$ cat src/rtl/rz_frame_scheduler.sv
// Frame sequencer for a unipolar RZ LED line driver: fetches pixels from a
// synchronous frame buffer, chains them into the driver, then waits out the latch.
module rz_frame_scheduler #(
  parameter int DATA_WIDTH = 24,
  parameter int MAX_LEDS   = 64,
  parameter int ADDR_WIDTH = $clog2(MAX_LEDS)
) (
  input  logic                  clock,
  input  logic                  reset,
  input  logic                  start,
  input  logic [ADDR_WIDTH:0]   length,
  output logic                  busy,
  output logic                  done,
  output logic [ADDR_WIDTH-1:0] fb_addr,
  output logic                  fb_rd,
  input  logic [DATA_WIDTH-1:0] fb_data,
  output logic [DATA_WIDTH-1:0] drv_data,
  output logic                  drv_enable,
  input  logic                  drv_ready,
  output logic [2:0]            dbg_state,
  output logic                  dbg_pending
);

  typedef enum logic [2:0] {
    ST_IDLE      = 3'd0,
    ST_FETCH     = 3'd1,
    ST_WAIT_DATA = 3'd2,
    ST_PRESENT   = 3'd3,
    ST_DRAIN     = 3'd4,
    ST_LATCH     = 3'd5,
    ST_DONE      = 3'd6
  } state_t;

  localparam logic [ADDR_WIDTH:0] MAX_LEN = (ADDR_WIDTH+1)'(MAX_LEDS);
  localparam logic [ADDR_WIDTH:0] LEN_ONE = (ADDR_WIDTH+1)'(1);

  state_t                state_q, state_d;
  logic [ADDR_WIDTH:0]   index_q, index_d;
  logic [ADDR_WIDTH:0]   len_q, len_d;
  logic                  pend_q, pend_d;
  logic [ADDR_WIDTH:0]   pend_len_q, pend_len_d;
  logic [DATA_WIDTH-1:0] data_q, data_d;
  logic                  en_q, en_d;
  logic                  go;
  logic [ADDR_WIDTH:0]   go_len;
  logic [ADDR_WIDTH:0]   len_clamped;

  assign len_clamped = (length > MAX_LEN) ? MAX_LEN : length;

  always_ff @(posedge clock) begin
    if (reset) begin
      state_q    <= ST_IDLE;
      index_q    <= '0;
      len_q      <= '0;
      pend_q     <= 1'b0;
      pend_len_q <= '0;
      data_q     <= '0;
      en_q       <= 1'b0;
    end else begin
      state_q    <= state_d;
      index_q    <= index_d;
      len_q      <= len_d;
      pend_q     <= pend_d;
      pend_len_q <= pend_len_d;
      data_q     <= data_d;
      en_q       <= en_d;
    end
  end

  // Driver handshake: the driver samples drv_data/drv_enable on any edge with
  // drv_ready=1; enable=1 consumes the word, enable=0 starts its reset time.
  always_comb begin
    state_d    = state_q;
    index_d    = index_q;
    len_d      = len_q;
    pend_d     = pend_q;
    pend_len_d = pend_len_q;
    data_d     = data_q;
    en_d       = en_q;
    go         = 1'b0;
    go_len     = len_clamped;
    case (state_q)
      ST_IDLE:      go = start;
      ST_FETCH:     state_d = ST_WAIT_DATA;
      ST_WAIT_DATA: begin
        data_d  = fb_data;
        en_d    = 1'b1;
        state_d = ST_PRESENT;
      end
      ST_PRESENT: begin
        if (drv_ready) begin
          if (index_q == len_q - LEN_ONE) begin
            en_d    = 1'b0;
            state_d = ST_DRAIN;
          end else begin
            index_d = index_q + LEN_ONE;
            state_d = ST_FETCH;
          end
        end
      end
      ST_DRAIN:     if (drv_ready) state_d = ST_LATCH;
      ST_LATCH:     if (drv_ready) state_d = ST_DONE;
      ST_DONE: begin
        state_d = ST_IDLE;
        pend_d  = 1'b0;
        // A start arriving in the DONE cycle supersedes any older queued length.
        if (start) begin
          go = 1'b1;
        end else if (pend_q) begin
          go     = 1'b1;
          go_len = pend_len_q;
        end
      end
      default:      state_d = ST_IDLE;
    endcase

    if (start && (state_q != ST_IDLE) && (state_q != ST_DONE)) begin
      pend_d     = 1'b1;
      pend_len_d = len_clamped;
    end

    if (go) begin
      len_d   = go_len;
      index_d = '0;
      state_d = (go_len == '0) ? ST_DONE : ST_FETCH;
    end
  end

  assign busy        = (state_q != ST_IDLE);
  assign done        = (state_q == ST_DONE);
  assign fb_rd       = (state_q == ST_FETCH);
  assign fb_addr     = index_q[ADDR_WIDTH-1:0];
  assign drv_data    = data_q;
  assign drv_enable  = en_q;
  assign dbg_state   = state_q;
  assign dbg_pending = pend_q;

endmodule

$ cat config.mk
export PLATFORM = ihp-sg13g2
export DESIGN_NAME = rz_frame_scheduler
export DESIGN_NICKNAME = d
export VERILOG_FILES = /design/src/rtl/rz_frame_scheduler.sv
export SDC_FILE = /design/constraint.sdc
export NUM_CORES = 1
export LEC_CHECK = 0
export BUFFER_PORTS_ARGS = -buffer_cell sg13g2_buf_2
export CORE_AREA = 22 22 138 112
export CTS_CLUSTER_DIAMETER = 60
export DETAILED_ROUTE_END_ITERATION = 12
export DIE_AREA = 0 0 160 134
export PLACE_DENSITY = 0.77
export RECOVER_POWER = 50
export SLEW_MARGIN = 20
export SYNTH_ARGS = -nofsm -noshare
export SYNTH_HDL_FRONTEND = slang
export SYNTH_SLANG_ARGS = --single-unit
$ cat constraint.sdc
create_clock -name clock -period 1.5 [get_ports clock]
set_clock_uncertainty 0.15 [all_clocks]
set_input_delay 0.225 -clock clock [delete_from_list [all_inputs] [get_ports clock]]
set_output_delay 0.225 -clock clock [all_outputs]
set_load 0.1 [all_outputs]
==> flow_summary.json, run 1 <==
{
  "syn_area_sq_um": 4815,
  "sequentialPowerShare_pct": 47.8,
  "max_freq_mhz": 656.4,
  "antenna_found_initial": 0,
  "rsz0062_at_grt": "yes",
  "wire_per_inst_um": 21.16,
  "r2r-end": "index_q[2]",
  "muxShareOfSynthArea_pct": 4.145,
  "violations": "setup timing",
  "finalCritPeriodShare_pct": 101.6,
  "finalSetupTns_ns": -0.03435,
  "relSlewSlack_pct": 82.59,
  "drc_errors": 0,
  "finalMaxSlewViolations": 0,
  "die_w_um": 160,
  "critPathLaunchType": "flip-flop",
  "powerDensity_nw_per_um2": 756.1,
  "viasPerCell": 5.143,
  "path_max_fanout": 6,
  "period_needed_ns": 1.523,
  "timing.hold.ws_ns": 0.01241,
  "rr_worst_depth": 9,
  "num_antenna_cells": 0,
  "status": "complete, but fails checks",
  "hold_depth": 3,
  "core-area_sq_um": 10060,
  "peakVddDrop_v": 0.02614,
  "p_sw_mw": 1.824,
  "avgSynthCellArea_sq_um": 15.53,
  "cts_tree": "done",
  "synth_top_area_cell": "dfrbpq_1",
  "vias": 2489,
  "placed_cell_area_sq_um": 5940,
  "drtIter0Drc": 91,
  "die_y_um": 134,
  "synthSimpleGateAreaFrac_pct": 25.85,
  "fin_ws_ns": -0.02343,
  "synth.top_cell.area_share_pct": 50.87,
  "htree_num_levels": 3,
  "end_kind": "flip-flop",
  "cts-root-buf": "buf_4",
  "pin_count": 73,
  "sw_frac_of_total_pct": 37.65,
  "ys_warn_count": 1,
  "yosysMostFrequentCell": "nand2_1",
  "clk_pin_slew_ns": 0.05,
  "worstPathArrival_ns": 1.49,
  "ys_types": 30,
  "start_util_pct": 47.88,
  "synth.yosys.seq_area_share_pct": 50.87,
  "hold_end": "drv_data[4]",
  "ant_nets": 0,
  "synth_comb_area_leader": "simple AND/OR/NAND/NOR gates",
  "placed_cells": 445,
  "synth_xor_area_share_pct": 2.412,
  "numCtsBuffers": 9,
  "drv_fanout": 0,
  "grt_first_pass_wirelength_um": 16030,
  "taps": 0,
  "layout.cells.non_filler": 484,
  "die_area_sq_um": 21440,
  "cp.required_ns": 1.47,
  "final_nets": 515,
  "clkPwrFrac_pct": 11.0,
  "synth_compound_area_share_pct": 11.94,
  "holdCritStartpoint": "fb_data[4]",
  "firstDrtPassIters": 4,
  "routed_wl_um": 10240,
  "p_int_mw": 3.020,
  "grt_pass1_vias": 2569,
  "worstReg2RegStart": "len_q[2]",
  "pwr-share-comb_pct": 41.2,
  "syn2layout_area_growth_pct": 33.04,
  "grt-ovfl-total": 0,
  "gp_congestion": 0.5434,
  "setup_violations": 3,
  "leakage_nw": 257.7,
  "grt_max_degree": 9,
  "fp-row-count": 23,
  "hold_viol": 0,
  "rrSetupSlack_ns": -0.02,
  "clockBufferDepth": 2,
  "clock-sinks": 50,
  "clk_latency_ns": 0.24,
  "synth_area_leaders": "dfrbpq_1 51%, nand2_1 8.6%, a21oi_1 7.5%",
  "postLayoutCellArea_sq_um": 6407,
  "worst-setup-path-type": "reg -> reg",
  "synth-main-ff-cell": "dfrbpq_1",
  "worst_pin_slew_ns": 0.4366,
  "synth_common_cells": "57 x nand2_1, 50 x dfrbpq_1, 40 x a21oi_1",
  "drive_gt1_share_pct": 14.88,
  "cap_violations": 0,
  "dpl.hpwl_um": 7836,
  "hp-class": "in -> reg",
  "grt.total_usage_pct": 6.560,
  "numPortBuffers": 72,
  "synth_seq_cells": 50,
  "syn_inst": 310
}
-- critical path, cell delays in order (launching register included) --
cell      delay [ns]
dfrbpq_2        0.20
nor4_2          0.17
buf_2           0.12
xnor2_1         0.06
a21o_1          0.12
a22oi_1         0.12
o21ai_1         0.09
buf_2           0.12
nor3_2          0.09
mux2_1          0.17
-- cells by family after synthesis --
group	count (synthesis)
compound gates	60
buf+inv	33
flops	50
mux	11
simple gates	147
other cells	1
xor+xnor	8
-- layout by cell type (no fill, tap or decap), types with 13 or more instances in the layout --
master	n
a21oi_1	39
buf_1	66
buf_2	49
dfrbpq_1	47
dlygate4sd3_1	17
inv_1	17
nand2_1	57
nor2_1	25
nor2b_1	13
nor3_1	17
tiehi	50
-- what timing repair did --
action,CTS,global route
resized for setup,2,6
endpoints found under the setup margin,6,8
endpoints found under the hold margin,13,4
pin swaps,4,2
setup buffers,5,3
gates cloned,0,0
hold buffers,13,4
-- cell type report --
type | instances | area, sq um
multi-input combinational | 226 | 2165
fill | 538 | 3651
timing repair buffer | 132 | 1201
inverter | 11 | 59.88
clock inverter | 6 | 32.66
tie | 50 | 362.9
sequential | 50 | 2455
clock buffer | 9 | 130.6
-- routing by layer --
layer | track usage [%] | vias to the layer above | wire length (um)
Metal4 | 0 | 0 | 46
Metal1 | - | 1367 | -
Metal3 | 10.98 | 16 | 4559
Metal5 | 0 | - | 0
Metal2 | 15.88 | 1106 | 5634
-- worst max path at each step --
stage                        end         start
floorplan           dbg_state[0]  dbg_state[1]
global placement      index_q[3]      len_q[0]
detailed placement    index_q[3]      len_q[0]
CTS                   index_q[2]      len_q[2]
global route          index_q[6]      len_q[1]
finish                index_q[2]      len_q[2]
-- power by group through the flow --
| stage | Clock, mW | Combinational, mW | Sequential [mW] |
|---|---|---|---|
| floorplan | 0 | 0.932 | 2.92 |
| global placement | 0 | 1.92 | 2.34 |
| detailed placement | 0 | 1.95 | 2.35 |
| CTS | 0.551 | 1.99 | 2.32 |
| global route | 0.600 | 2.14 | 2.34 |
| finish | 0.533 | 1.99 | 2.32 |
-- per-stage QoR --
stage | power (mW) | util (%) | setup slack (ns)
5_1_grt | 5.081 | 63.70 | -0.1062
2_1_floorplan | 3.849 | - | -0.1018
3_3_place_gp | 4.259 | 59.07 | 0.03094
3_5_place_dp | 4.293 | 59.07 | -0.06128
4_1_cts | 4.867 | 63.29 | -0.01106
6_report | 4.844 | 63.70 | -0.02343
-- registers in the layout, summed over array words and instances (netlist names) --
name,count
drv_data,24
index_q,7
len_q,7
pend_len_q,7
dbg_state,3
dbg_pending,1
drv_enable,1
Power figures use the tool's default switching activity.
==> run 2, diff against run 1 <==
--- a/config.mk
+++ b/config.mk
@@ -10,7 +10,7 @@
 export CTS_CLUSTER_DIAMETER = 60
 export DETAILED_ROUTE_END_ITERATION = 12
 export DIE_AREA = 0 0 160 134
-export PLACE_DENSITY = 0.77
+export PLACE_DENSITY = 0.88
 export RECOVER_POWER = 50
 export SLEW_MARGIN = 20
 export SYNTH_ARGS = -nofsm -noshare
==> constraint.sdc (replaced) <==
create_clock -name clock -period 1.5 [get_ports clock]
set_clock_uncertainty 0.15 [all_clocks]
set_input_delay 0.225 -clock clock [delete_from_list [all_inputs] [get_ports clock]]
set_output_delay 0.225 -clock clock [all_outputs]
set_load 0.02 [all_outputs]
==> flow_summary.json, run 2 (synthesized netlist as in run 1, its figures left out) <==
{
  "fin_ws_ns": -0.08702,
  "p_sw_mw": 1.259,
  "end_kind": "flip-flop",
  "r2r-end": "index_q[3]",
  "numPortBuffers": 72,
  "crit_start": "len_q[3]",
  "drv_fanout": 0,
  "pwr-share-comb_pct": 34.4,
  "cp.required_ns": 1.47,
  "placed_cells": 445,
  "dpl.hpwl_um": 8667,
  "clkPwrFrac_pct": 12.2,
  "core-area_sq_um": 10060,
  "peakVddDrop_v": 0.01379,
  "drive_gt1_share_pct": 16.77,
  "setup_violations": 9,
  "clockBufferDepth": 2,
  "firstDrtPassIters": 4,
  "grt_max_degree": 9,
  "sequentialPowerShare_pct": 53.4,
  "layout.cells.non_filler": 483,
  "die_w_um": 160,
  "dp_slack_ns": -0.1019,
  "start_util_pct": 47.88,
  "hold_viol": 0,
  "period_needed_ns": 1.587,
  "sw_frac_of_total_pct": 29.07,
  "final_core_util_pct": 63.70,
  "num_antenna_cells": 0,
  "p_int_mw": 3.072,
  "numCtsBuffers": 9,
  "worstReg2RegStart": "len_q[3]",
  "largest_reg_flops": 24,
  "wire_per_inst_um": 23.13,
  "pin_count": 73,
  "cts_tree": "done",
  "fp-row-count": 23,
  "cts-root-buf": "buf_4",
  "endpoint": "index_q[3]",
  "rr_worst_depth": 9,
  "violations": "setup timing",
  "htree_num_levels": 3,
  "vias": 2561,
  "routed_wl_um": 11170,
  "drc_errors": 0,
  "hp-class": "in -> reg",
  "worstPathCellList": "nor4_2 > nor2b_2 > buf_2 > and2_1 > a22oi_1 > o21ai_1 > buf_1 > xnor2_1 > and2_1",
  "worst_pin_slew_ns": 0.3256,
  "clock-sinks": 50,
  "powerDensity_nw_per_um2": 676.0,
  "grt_pass1_vias": 2641,
  "grt-ovfl-total": 0,
  "cap_violations": 0,
  "path_max_fanout": 3,
  "grt_first_pass_wirelength_um": 16910,
  "final_nets": 514,
  "die_y_um": 134,
  "antenna_found_initial": 0,
  "critPathLaunchType": "flip-flop",
  "max_freq_mhz": 630.1,
  "cpMostUsedCell": "and2_1",
  "final_cell_mix": "62 x buf_1, 57 x nand2_1, 55 x buf_2",
  "critical_path.max_stage_delay_ns": 0.20,
  "worst-setup-path-type": "reg -> reg",
  "clk_latency_ns": 0.23,
  "rsz0062_at_grt": "yes",
  "grt.total_usage_pct": 6.983,
  "clk_pin_slew_ns": 0.05,
  "status": "complete, but fails checks",
  "worstPathArrival_ns": 1.56,
  "leakage_nw": 255.1,
  "gp_congestion": 0.5664,
  "finalSetupTns_ns": -0.4410,
  "syn2layout_area_growth_pct": 33.04,
  "finalMaxSlewViolations": 0,
  "relSlewSlack_pct": 87.02,
  "finalCritPeriodShare_pct": 105.8,
  "ant_nets": 0,
  "crit_slowest_cell": "dfrbpq_2",
  "rrSetupSlack_ns": -0.09,
  "viasPerCell": 5.302,
  "taps": 0,
  "drtIter0Drc": 179,
  "die_area_sq_um": 21440,
  "final_common_cell": "buf_1"
}
-- run 2: cell count changes in the layout (fill, tap and decap cells not counted), moves of 2 or more --
cell and delta:
buf_1 -4, buf_2 +6, buf_8 +3, dlygate4sd3_1 -6, nor2b_1 -2, nor2b_2 +2
-- run 2: final cells by class --
cell class	count	area (sq um)
Clock inverter	6	32.66
Timing Repair Buffer	131	1199
Clock buffer	9	130.6
Inverter	11	59.88
Multi-Input combinational cell	226	2168
Tie cell	50	362.9
Sequential cell	50	2453
Fill cell	552	3651
-- run 2: how the worst min path moves through the flow --
| stage | startpoint | endpoint | depth (start not counted) |
|---|---|---|---|
| final | fb_data[2] | drv_data[2] | 3 |
| after CTS | fb_data[2] | drv_data[2] | 3 |
| after floorplan | pend_len_q[5] | pend_len_q[5] | 2 |
| after global routing | fb_data[7] | drv_data[7] | 3 |
| after global placement | drv_data[15] | drv_data[15] | 2 |
| after detailed placement | drv_data[8] | drv_data[8] | 2 |
-- run 2: stage by stage --
step                hold WS, ns  power, mW  area [sq um]
floorplan                0.1364      3.196          5171
global placement         0.1346      3.648          5960
detailed placement       0.1383      3.712          5960
CTS                 0.000003941      4.302          6312
global route          -0.001672      4.553          6407
finish                  0.02120      4.331          6407
-- run 2: power groups by stage --
stage	registers [mW]	clock network [mW]	logic (mW)
after floorplan	2.40	0	0.797
after global placement	2.33	0	1.32
after detailed placement	2.34	0	1.37
after CTS	2.31	0.550	1.44
after global routing	2.34	0.589	1.63
final	2.31	0.528	1.49
-- run 2: timing repair --
item | CTS | global route
resized for setup | 9 | 8
setup buffers | 8 | 4
setup endpoints to repair | 8 | 9
hold buffers | 6 | 5
hold endpoints to repair | 6 | 5
pin swaps | 9 | 10
-- run 2: layer usage --
layer | GRT usage [%] | wire, um
Metal3 | 11.11 | 4839
Metal2 | 17.64 | 6047
Metal5 | 0 | 0
Metal4 | 0.04345 | 287
-- run 2: worst max-delay path: cells and delay by family, from the launching register on --
kind            cells  cell delay, ns
flops               1            0.20
buf+inv             2            0.22
compound gates      2            0.30
xor+xnor            1            0.08
simple gates        4            0.51
==> run 3, diff against run 2 <==
--- a/config.mk
+++ b/config.mk
@@ -10,8 +10,10 @@
 export CTS_CLUSTER_DIAMETER = 60
 export DETAILED_ROUTE_END_ITERATION = 12
 export DIE_AREA = 0 0 160 134
+export GPL_TIMING_DRIVEN = 0
 export PLACE_DENSITY = 0.88
 export RECOVER_POWER = 50
+export REMOVE_ABC_BUFFERS = 1
 export SLEW_MARGIN = 20
 export SYNTH_ARGS = -nofsm -noshare
 export SYNTH_HDL_FRONTEND = slang
==> flow_summary.json, run 3 (synthesized netlist as in run 1, its figures left out) <==
{
  "placed_cells": 435,
  "cp_top_family": "compound AO/OA/AOI/OAI gates",
  "setup_violations": 7,
  "dpl.hpwl_um": 8581,
  "drc_errors": 0,
  "worstPathArrival_ns": 1.52,
  "peakVddDrop_v": 0.007516,
  "power_mw": 4.260,
  "cp_num_buf_inv": 1,
  "wire_per_inst_um": 23.00,
  "firstDrtPassIters": 4,
  "rsz0062_at_grt": "yes",
  "antenna_found_initial": 0,
  "clk_pin_slew_ns": 0.05,
  "violations": "setup timing",
  "drv_fanout": 0,
  "path_max_fanout": 6,
  "drive_gt1_share_pct": 15.96,
  "numPortBuffers": 72,
  "crit_slowest_cell": "dfrbpq_2",
  "numCtsBuffers": 9,
  "metal4_usage_pct": 0,
  "grtUsagemetal2_pct": 18.05,
  "relSlewSlack_pct": 92.19,
  "grt_pass1_vias": 2579,
  "clockBufferDepth": 2,
  "drtIter0Drc": 162,
  "cp.required_ns": 1.45,
  "finalCritPeriodShare_pct": 104.7,
  "busiest_layer": "Metal2",
  "viasPerCell": 5.511,
  "final_nets": 501,
  "period_needed_ns": 1.570,
  "placed_cell_area_sq_um": 5850,
  "htree_num_levels": 3,
  "cap_violations": 0,
  "num-fill-cells": 546,
  "leakage_nw": 267.3,
  "gp_congestion": 0.5094,
  "status": "complete, but fails checks",
  "fin_ws_ns": -0.07006,
  "grt-ovfl-total": 0,
  "syn2layout_area_growth_pct": 28.86,
  "max_freq_mhz": 636.9,
  "critPathLaunchType": "flip-flop",
  "hold_viol": 0,
  "gr-usage-metal3_pct": 10.01,
  "grt_max_degree": 9,
  "critical_path.max_stage_delay_ns": 0.20,
  "final_common_cell": "buf_1",
  "ant_nets": 0,
  "clock-sinks": 50,
  "start_util_pct": 47.88,
  "pin_count": 73,
  "core-area_sq_um": 10060,
  "num_antenna_cells": 0,
  "routed_wl_um": 10810,
  "worst-setup-path-type": "reg -> reg",
  "hp-class": "in -> reg",
  "die_w_um": 160,
  "layout.cells.non_filler": 470,
  "die_y_um": 134,
  "timing.hold.ws_ns": 0.01256,
  "taps": 0,
  "powerDensity_nw_per_um2": 686.6,
  "grt.total_usage_pct": 6.746,
  "cts_tree": "done",
  "finalMaxSlewViolations": 0,
  "vias": 2590,
  "worst_pin_slew_ns": 0.1959,
  "grt_first_pass_wirelength_um": 16570,
  "end_kind": "flip-flop",
  "clk_latency_ns": 0.23,
  "largest_reg_flops": 24,
  "die_area_sq_um": 21440,
  "worstPathCellList": "nor4_2 > xnor2_1 > a21o_1 > a22oi_1 > o21ai_1 > buf_2 > or3_2 > a21oi_2",
  "cts-root-buf": "buf_4",
  "final_cell_mix": "66 x buf_1, 57 x nand2_1, 50 x tiehi",
  "fp-row-count": 23,
  "final_core_util_pct": 61.70,
  "postLayoutCellArea_sq_um": 6205
}
-- run 3: cell types whose count changed in the layout (fill, tap and decap cells not counted), moves of 2 or more --
cell	change
buf_2	-8
nor2b_2	-2
dfrbpq_1	-3
dfrbpq_2	+3
buf_1	+4
dlygate4sd3_1	-9
buf_4	+2
nor2b_1	+2
buf_8	-2
-- run 3: power breakdown --
group / total [mW] / switching (mW) / internal [mW]
combinational: 1.43 / 0.844 / 0.582
clock: 0.530 / 0.296 / 0.233
sequential: 2.30 / 0.120 / 2.18
total: 4.26 / 1.26 / 3.00
-- run 3: path summary, 6_finish.rpt --
kind                      from  slack, ns  depth (start not counted)            to
setup / recovery      len_q[0]      -0.07                          8    index_q[1]
hold / removal     fb_data[18]       0.01                          3  drv_data[18]
setup reg to reg      len_q[0]      -0.07                          8    index_q[1]
hold reg to reg   drv_data[15]       0.15                          2  drv_data[15]
-- run 3: routing by layer --
metal	wire length, um	up-vias
Metal5	0	-
Metal4	452	0
Metal3	4438	81
Metal2	5917	1170
Metal1	-	1339
-- run 3: layout make-up --
type	instances	area [sq um]	area share, %
tie	50	362.9	5.848
clock inverter	6	32.66	0.5263
sequential	50	2459	39.62
timing repair buffer	118	990.7	15.96
inverter	11	59.88	0.9649
clock buffer	9	130.6	2.105
multi-input combinational	226	2170	34.97
-- run 3: worst reg2reg max path, stage by stage (launching register included) --
cell and delay, ns:
dfrbpq_2 0.20, nor4_2 0.19, xnor2_1 0.11, a21o_1 0.14, a22oi_1 0.16, o21ai_1 0.11, buf_2 0.12, or3_2 0.17
a21oi_2 0.07
-- run 3: repair_timing --
item / CTS / global route
pin swaps: 6 / 12
resized for setup: 11 / 9
endpoints found under the hold margin: 0 / 2
hold buffers: 0 / 2
setup endpoints to repair: 16 / 11
setup buffers: 14 / 8
-- run 3: through the flow --
stage / setup slack, ns / setup TNS, ns
after global placement: -0.2047 / -5.921
after CTS: -0.01695 / -0.04648
final: -0.07006 / -0.2674
after global routing: -0.1508 / -1.094
after floorplan: -0.007133 / -0.007133
after detailed placement: -0.2262 / -1.712
